==> src/rtl/rv32_mem_pkg.sv <==
// Shared types and constants for the RV32 memory responder.
package rv32_mem_pkg;

  typedef enum logic [1:0] {
    ST_LOAD  = 2'd0,
    ST_RUN   = 2'd1,
    ST_CHECK = 2'd2,
    ST_DONE  = 2'd3
  } state_e;

  localparam logic [31:0] NOP_INSTR           = 32'h0000_0013;
  localparam logic [31:0] DEF_STOP_PC         = 32'h0000_0018;
  localparam logic [31:0] DEF_CHECK_ADDR      = 32'h0000_0040;
  localparam logic [31:0] DEF_EXPECTED_RESULT = 32'h0000_0031;

  // Byte address falls inside a words-deep 32-bit array.
  function automatic logic addr_in_range(input logic [31:0] addr, input int unsigned words);
    return addr < 32'(words * 4);
  endfunction

endpackage

==> src/rtl/rv32_word_ram.sv <==
// Word array: one write port, one combinational read, one registered read-first read.
module rv32_word_ram #(
  parameter int WORDS = 32,
  parameter int AW    = $clog2(WORDS)
) (
  input  logic          i_clk,
  input  logic          i_rst_n,
  input  logic          i_we,
  input  logic [AW-1:0] i_waddr,
  input  logic [31:0]   i_wdata,
  input  logic [AW-1:0] i_raddr_a,
  output logic [31:0]   o_rdata_a,
  input  logic          i_rd_en,
  input  logic          i_rd_clr,
  input  logic [AW-1:0] i_raddr_b,
  output logic [31:0]   o_rdata_b
);

  // Contents deliberately survive reset so a rerun can skip reloading.
  logic [31:0] r_mem [WORDS];
  logic [31:0] r_rdata_b;

  always_ff @(posedge i_clk) begin
    if (i_we) r_mem[i_waddr] <= i_wdata;
  end

  assign o_rdata_a = r_mem[i_raddr_a];

  always_ff @(posedge i_clk or negedge i_rst_n) begin
    if (!i_rst_n)     r_rdata_b <= '0;
    else if (i_rd_en) r_rdata_b <= i_rd_clr ? '0 : r_mem[i_raddr_b];
  end

  assign o_rdata_b = r_rdata_b;

endmodule

==> src/rtl/rv32_mem_responder.sv <==
// Memory slave for the RV32 core: loader front end, instruction/data ports, run monitor.
module rv32_mem_responder
  import rv32_mem_pkg::*;
#(
  parameter int          MEM_WORDS       = 32,
  parameter logic [31:0] STOP_PC         = DEF_STOP_PC,
  parameter logic [31:0] CHECK_ADDR      = DEF_CHECK_ADDR,
  parameter logic [31:0] EXPECTED_RESULT = DEF_EXPECTED_RESULT
) (
  input  logic        clk_i,
  input  logic        rst_i,
  input  logic [31:0] instr_addr_i,
  output logic [31:0] instr_data_o,
  input  logic        mem_we_i,
  input  logic [31:0] mem_addr_i,
  input  logic [31:0] mem_data_i,
  output logic [31:0] mem_data_o,
  input  logic        load_valid_i,
  output logic        load_ready_o,
  input  logic [31:0] load_addr_i,
  input  logic [31:0] load_data_i,
  input  logic        load_last_i,
  output logic        core_rst_o,
  output logic        done_o,
  output logic        pass_o,
  output logic        err_o
);

  localparam int AW = $clog2(MEM_WORDS);
  localparam logic [AW-1:0] CHK_IDX = CHECK_ADDR[AW+1:2];

  state_e        r_state;
  logic          r_core_rst, r_ready, r_done, r_pass, r_err;
  logic          w_ld_ok, w_i_ok, w_d_ok, w_ld_acc, w_in_run, w_we;
  logic [AW-1:0] w_waddr, w_raddr_a;
  logic [31:0]   w_wdata, w_rdata_a;

  assign w_ld_ok  = addr_in_range(load_addr_i, MEM_WORDS);
  assign w_i_ok   = addr_in_range(instr_addr_i, MEM_WORDS);
  assign w_d_ok   = addr_in_range(mem_addr_i, MEM_WORDS);
  assign w_in_run = (r_state == ST_RUN);
  assign w_ld_acc = (r_state == ST_LOAD) && load_valid_i && r_ready;

  assign w_we    = (w_ld_acc && w_ld_ok) || (w_in_run && mem_we_i && w_d_ok);
  assign w_waddr = (r_state == ST_LOAD) ? load_addr_i[AW+1:2] : mem_addr_i[AW+1:2];
  assign w_wdata = (r_state == ST_LOAD) ? load_data_i : mem_data_i;

  // The core is frozen during CHECK, so the fetch port is borrowed for the result word.
  assign w_raddr_a = (r_state == ST_CHECK) ? CHK_IDX : instr_addr_i[AW+1:2];

  rv32_word_ram #(.WORDS(MEM_WORDS)) u_ram (
    .i_clk     (clk_i),
    .i_rst_n   (rst_i),
    .i_we      (w_we),
    .i_waddr   (w_waddr),
    .i_wdata   (w_wdata),
    .i_raddr_a (w_raddr_a),
    .o_rdata_a (w_rdata_a),
    .i_rd_en   (w_in_run),
    .i_rd_clr  (!w_d_ok),
    .i_raddr_b (mem_addr_i[AW+1:2]),
    .o_rdata_b (mem_data_o)
  );

  assign instr_data_o = w_i_ok ? w_rdata_a : NOP_INSTR;

  always_ff @(posedge clk_i or negedge rst_i) begin
    if (!rst_i) begin
      r_state    <= ST_LOAD;
      r_core_rst <= 1'b0;
      r_ready    <= 1'b0;
      r_done     <= 1'b0;
      r_pass     <= 1'b0;
      r_err      <= 1'b0;
    end else begin
      case (r_state)
        ST_LOAD: begin
          r_ready <= 1'b1;
          if (w_ld_acc && !w_ld_ok) r_err <= 1'b1;
          if (w_ld_acc && load_last_i) begin
            r_state    <= ST_RUN;
            r_core_rst <= 1'b1;
            r_ready    <= 1'b0;
          end
        end
        ST_RUN: begin
          if (!w_i_ok || !w_d_ok) r_err <= 1'b1;
          if (instr_addr_i == STOP_PC) begin
            r_state    <= ST_CHECK;
            r_core_rst <= 1'b0;
          end
        end
        ST_CHECK: begin
          r_pass  <= (w_rdata_a == EXPECTED_RESULT);
          r_done  <= 1'b1;
          r_state <= ST_DONE;
        end
        ST_DONE: ;
        default: r_state <= ST_LOAD;
      endcase
    end
  end

  assign core_rst_o   = r_core_rst;
  assign load_ready_o = r_ready;
  assign done_o       = r_done;
  assign pass_o       = r_pass;
  assign err_o        = r_err;

endmodule
==> config.mk <==
export PLATFORM = ihp-sg13g2
export DESIGN_NAME = rv32_mem_responder
export DESIGN_NICKNAME = d
export VERILOG_FILES = /design/src/rtl/rv32_mem_pkg.sv /design/src/rtl/rv32_word_ram.sv /design/src/rtl/rv32_mem_responder.sv
export SDC_FILE = /design/constraint.sdc
export NUM_CORES = 2
export LEC_CHECK = 0
export BUFFER_PORTS_ARGS = -buffer_cell sg13g2_buf_2
export CAP_MARGIN = 0
export CORE_ASPECT_RATIO = 1.1
export CORE_UTILIZATION = 62
export DETAILED_ROUTE_END_ITERATION = 8
export PLACE_DENSITY_LB_ADDON = 0.25
export SYNTH_ARGS = -nofsm -noshare
export SYNTH_HDL_FRONTEND = slang
export SYNTH_SLANG_ARGS = --single-unit
==> constraint.sdc <==
create_clock -name clk_i -period 2.3 [get_ports clk_i]
set_clock_uncertainty 0.2 [all_clocks]
set_input_delay 0.46 -clock clk_i [delete_from_list [all_inputs] [get_ports clk_i]]
set_output_delay 0.46 -clock clk_i [all_outputs]
set_load 0.05 [all_outputs]
Yosys cells after proc, flatten, opt, wreduce, memory -nomap -nowiden:

Memories as Yosys holds them, arrays and structs flattened.
Index checks and enable logic that the tools add are counted.
Widths: inputs -> output; s select.

* RAM bits: 1024
* memories kept: 1
* bits of input ports: 165
* logic and storage cells: 54
* register bits after elaboration: 39
* output and inout bits: 69

Memories
* u_ram.r_mem: depth 32, bits a word 32, read ports 2, clocked after memory_dff 0, wr ports 1, RTL line rv32_word_ram.sv:20 `logic [31:0] r_mem [WORDS];`

* equal/unequal tests: 8
* reduce and logical (&&, ||, !) cells: 18
* $lt $le $gt $ge: 3
* muxes and demuxes: 17

Operators with widths (number)
* $lt 32x8->1 const B: 3
* $mux 32: 3
* $eq 32x5->1 const B: 1
* $eq 32x6->1 const B: 1
* $mux 5: 2
* $reduce_and 3->1: 3
* $ne 2x1->1 const B: 4
* $logic_and 1x1->1: 7
* $mux 1: 7
* $pmux 2 s3: 1
* $mux 2: 2
* $pmux 1 s2: 2
* $logic_not 1->1: 3
* $reduce_bool 3->1: 1
* $eq 2x1->1 const B: 1
* $eq 2x2->1 const B: 1
* $logic_not 2->1: 1
* $logic_or 1x1->1: 2
* $reduce_bool 2->1: 1

Logic depth before layout (Yosys ltp):

* word-level depth: 7
* gate-level depth with buffers: 16
* gate-level depth less buffers: 9

Modules after synthesis:

From an unflattened synthesis, not the netlist that was laid out.

* cell total of the unflattened synthesis: 4105
* area total of the unflattened synthesis: 108830.5 µm²

By module, submodules not included
* rv32_word_ram: area each 106671.4 µm², seq. area each 51732.2 µm², instances 1, cells each 3947
* rv32_mem_responder: area each 2159.1 µm², seq. area each 342.9 µm², instances 1, cells each 158

Worst setup path before layout:

Ideal clock, no wire load.

* kind: in2out
* from: input port instr_addr_i[4]
* to: output port instr_data_o[25]
* arrival time: 1.954 ns
* cell stages on the path: 13
* slack: -0.314 ns
* required time: 1.640 ns
* path through: buf_16 -> buf_8 -> buf_8 -> buf_4 -> buf_4 -> buf_4 -> mux2_1 -> nor2_1 -> o21ai_1 -> o21ai_1 -> nand3_1 -> a21oi_1 -> nor3_1

* longest elaborated chain between the ends: 3
* elaborated cells between the ends (all ways): 4
* those cells by class: order compare (1); mux (2); memory (1)

Ends and longest elaborated chain
* start, declared: RTL line rv32_mem_responder.sv:12 `input logic [31:0] instr_addr_i,`
* parallel branches: the longest is 2 deep, another holds $lt 32x8->1
* $mux 32 (*): RTL line rv32_mem_responder.sv:65 `assign instr_data_o = w_i_ok ? w_rdata_a : NOP_INSTR;`
* end, declared: RTL line rv32_mem_responder.sv:13 `output logic [31:0] instr_data_o,`

Every way passes the cells marked *.

Final worst setup path:

* from: input port instr_addr_i[4]
* to: output port instr_data_o[28]

Same word-level chain as after synthesis.

==> results.json <==
{
  "status": "finished with violations",
  "violations": "fanout limit, setup timing",
  "max_clock_freq_mhz": 331,
  "start_util_pct": 62.3,
  "grt_pass1_vias": 53700,
  "cts_made_buffers": 182,
  "cts.clk_slew.worst_paths_ps": 20,
  "ys.flop_type": "dfrbpq_1",
  "synth.yosys.seq_area_share_pct": 47.7,
  "die_w_um": 435,
  "relSlewSlack_pct": 70.7,
  "gr-total-overflow": 0,
  "p_per_area_nw_per_um2": 320,
  "cts_tree": "built",
  "antenna_found_initial": 1,
  "cts_sinks": 1063,
  "cts-root-buf": "buf_16",
  "clockBufferDepth": 4,
  "insertion_delay_ps": 420,
  "yosysWarningCount": 1,
  "nets": 8272,
  "min_period_ps": 3020,
  "synth_cell_types": 39,
  "dr.pass1.iters": 5,
  "peakVddDrop_v": 0.00907,
  "maxCapViolations": 0,
  "grt_usage_pct": 20.5,
  "avgSynthCellArea_um2": 18.9,
  "hp-class": "register to register",
  "timing.final.ws_setup_ps": -722,
  "drc": 0,
  "cts_max_level": 5,
  "setup_viol": 499,
  "drive_gt1_share_pct": 20.6,
  "place_hpwl_um": 256000,
  "io_pins": 234,
  "num_vias": 64400,
  "dieHeight_um": 475,
  "placed_area_um2": 127000,
  "syn_area_um2": 109000,
  "numPortBuffers": 229,
  "gp_congestion": 0.587,
  "n_fill_cell": 4857,
  "diodes": 0,
  "ant_nets": 0,
  "first_iter_violations": 9416,
  "mostFrequentLayoutCell": "o21ai_1",
  "wl_metal2_um": 156000,
  "area_growth_pct": 33.4,
  "tap_cells": 0,
  "layout_common_cells": "o21ai_1, dfrbpq_1, tiehi, nand2_1, buf_1",
  "grt_max_degree": 17,
  "layout.cells.non_filler": 8111,
  "drt-total-wl_um": 401000,
  "arrival_ps": 2360,
  "grt_pass1_wl_um": 476000,
  "worstSetupEndpointType": "output pin",
  "drt-wirelength-per-cell_um": 49.4,
  "num_rows": 116,
  "path_buf_inv": 7,
  "hold_viol": 0,
  "routed_via_density": 7.94,
  "max_stage_delay_ps": 250,
  "worstPathRequired_ps": 1640,
  "leakagePower_nw": 3450,
  "dieArea_um2": 207000,
  "fin_setup_tns_ps": -39110,
  "drv_slew": 0,
  "crit_fanout": 8,
  "critPathTopFamily": "buffers and inverters",
  "drv_fanout": 1,
  "hold_buffers": 0,
  "cp-start-kind": "input port",
  "tightest_slew_ps": 735,
  "wl_metal4_um": 84800,
  "area.sequential_um2": 52100,
  "slowest_stage": "a221oi_1",
  "multi_input_area_um2": 48000,
  "fin_util_pct": 83.1,
  "synthCells": 5772,
  "rsz0062_at_grt": "yes",
  "design_area_um2": 146000,
  "path_class": "input port to output pin",
  "core-area_um2": 175000,
  "fin_crit_sh_pct": 131,
  "placedCellCount": 7709,
  "synth_seq_cells": 1063,
  "wl_metal3_um": 156000,
  "crit_chain": "buf_4 > buf_8 > buf_2 > buf_2 > buf_2 > and2_1 > a21oi_1 > o21ai_1 > o21ai_1 > a221oi_1 > a22oi_1 > buf_8 > nor2_2 > buf_8"
}
area by class of cell:
type | count | share of cell area (%)
flip-flops and latches | 1063 | 35.7
multi-input cells | 3928 | 32.9
repair buffers | 1784 | 19.9
clock buffers | 187 | 5.82
tie cells | 1024 | 5.10
inverters | 124 | 0.466
clock inverters | 1 | 0.00373
registers in the layout (all words and copies together), names as in the netlist:
| name | cells |
|---|---|
| core_rst_o | 1 |
| done_o | 1 |
| err_o | 1 |
| load_ready_o | 1 |
| pass_o | 1 |
| r_state | 2 |
| u_ram.o_rdata_b | 32 |
| u_ram.r_mem | 1024 |
cell usage after synthesis (107+ instances only):
| master | number | area [µm²] |
|---|---|---|
| a21oi_1 | 165 | 1500 |
| a221oi_1 | 127 | 1840 |
| a22oi_1 | 107 | 1160 |
| buf_1 | 222 | 1610 |
| buf_4 | 129 | 1870 |
| buf_8 | 235 | 5540 |
| dfrbpq_1 | 1063 | 52100 |
| inv_1 | 122 | 664 |
| mux2_1 | 162 | 2940 |
| mux4_1 | 365 | 13900 |
| nand2_1 | 1121 | 8140 |
| nand2b_1 | 132 | 1200 |
| o21ai_1 | 1274 | 11600 |
worst reg2reg max path, stage by stage, from the launching register on:
cell and delay, ps:
dfrbpq_2 190, nor2b_2 90, buf_8 110, buf_8 110
buf_8 90, buf_2 130, nor3_1 210, nor4_1 120
o21ai_1 140, nand4_1 200, buf_2 140, buf_1 80
buf_1 80, nor4_2 150, buf_8 120, nand4_1 100
or4_1 240, o21ai_1 120
timing repair:
action                     4_1_cts  5_1_grt
setup buffers                  121      113
pin swaps                      120      121
resized for setup              400      566
setup endpoints to repair      864      962
through the flow:
| step | setup WS (ps) | hold WS (ps) | total power [W] |
|---|---|---|---|
| 2_1_floorplan | -74.7 | 69.7 | 0.0271 |
| 3_3_place_gp | -747 | 71.4 | 0.0281 |
| 3_5_place_dp | -695 | 75.0 | 0.0282 |
| 4_1_cts | -602 | 52.1 | 0.0457 |
| 5_1_grt | -804 | 51.7 | 0.0470 |
| 6_report | -722 | 84.3 | 0.0466 |
kinds of logic after synthesis:
kind of cell           count (synthesis)  share of synthesized area [%]
DFF                                 1063                           47.7
AOI/OAI and AO/OA                   1688                           14.9
buffers and inverters                780                           9.53
other                                  1                        0.00664
and+or+nand+nor                     1713                           12.5
muxes                                527                           15.4
path summary, 6_finish.rpt:
kind                       slack, ps  cells past startpoint       startpoint                to
min                               80                      1            err_o             err_o
max                             -720                     14  instr_addr_i[4]  instr_data_o[28]
max in group asynchronous       1220                      3            rst_i             err_o
min reg2reg                       80                      1            err_o             err_o
min in group asynchronous        280                      1            rst_i            pass_o
max reg2reg                     -450                     17       r_state[1]            pass_o
layer usage:
layer   part of all wire, %  GRT usage [%]
Metal3                   39           31.1
Metal4                   21           5.07
Metal2                   39           47.6
Metal5                  1.1          0.172
where the power goes:
part	switching [W]	total (W)	internal, W
logic	0.00188	0.00345	0.00157
registers	0	0.0250	0.0250
clock network	0.00628	0.0181	0.0118
total	0.00816	0.0466	0.0384
No activity file was read; power rests on OpenSTA's default activity.
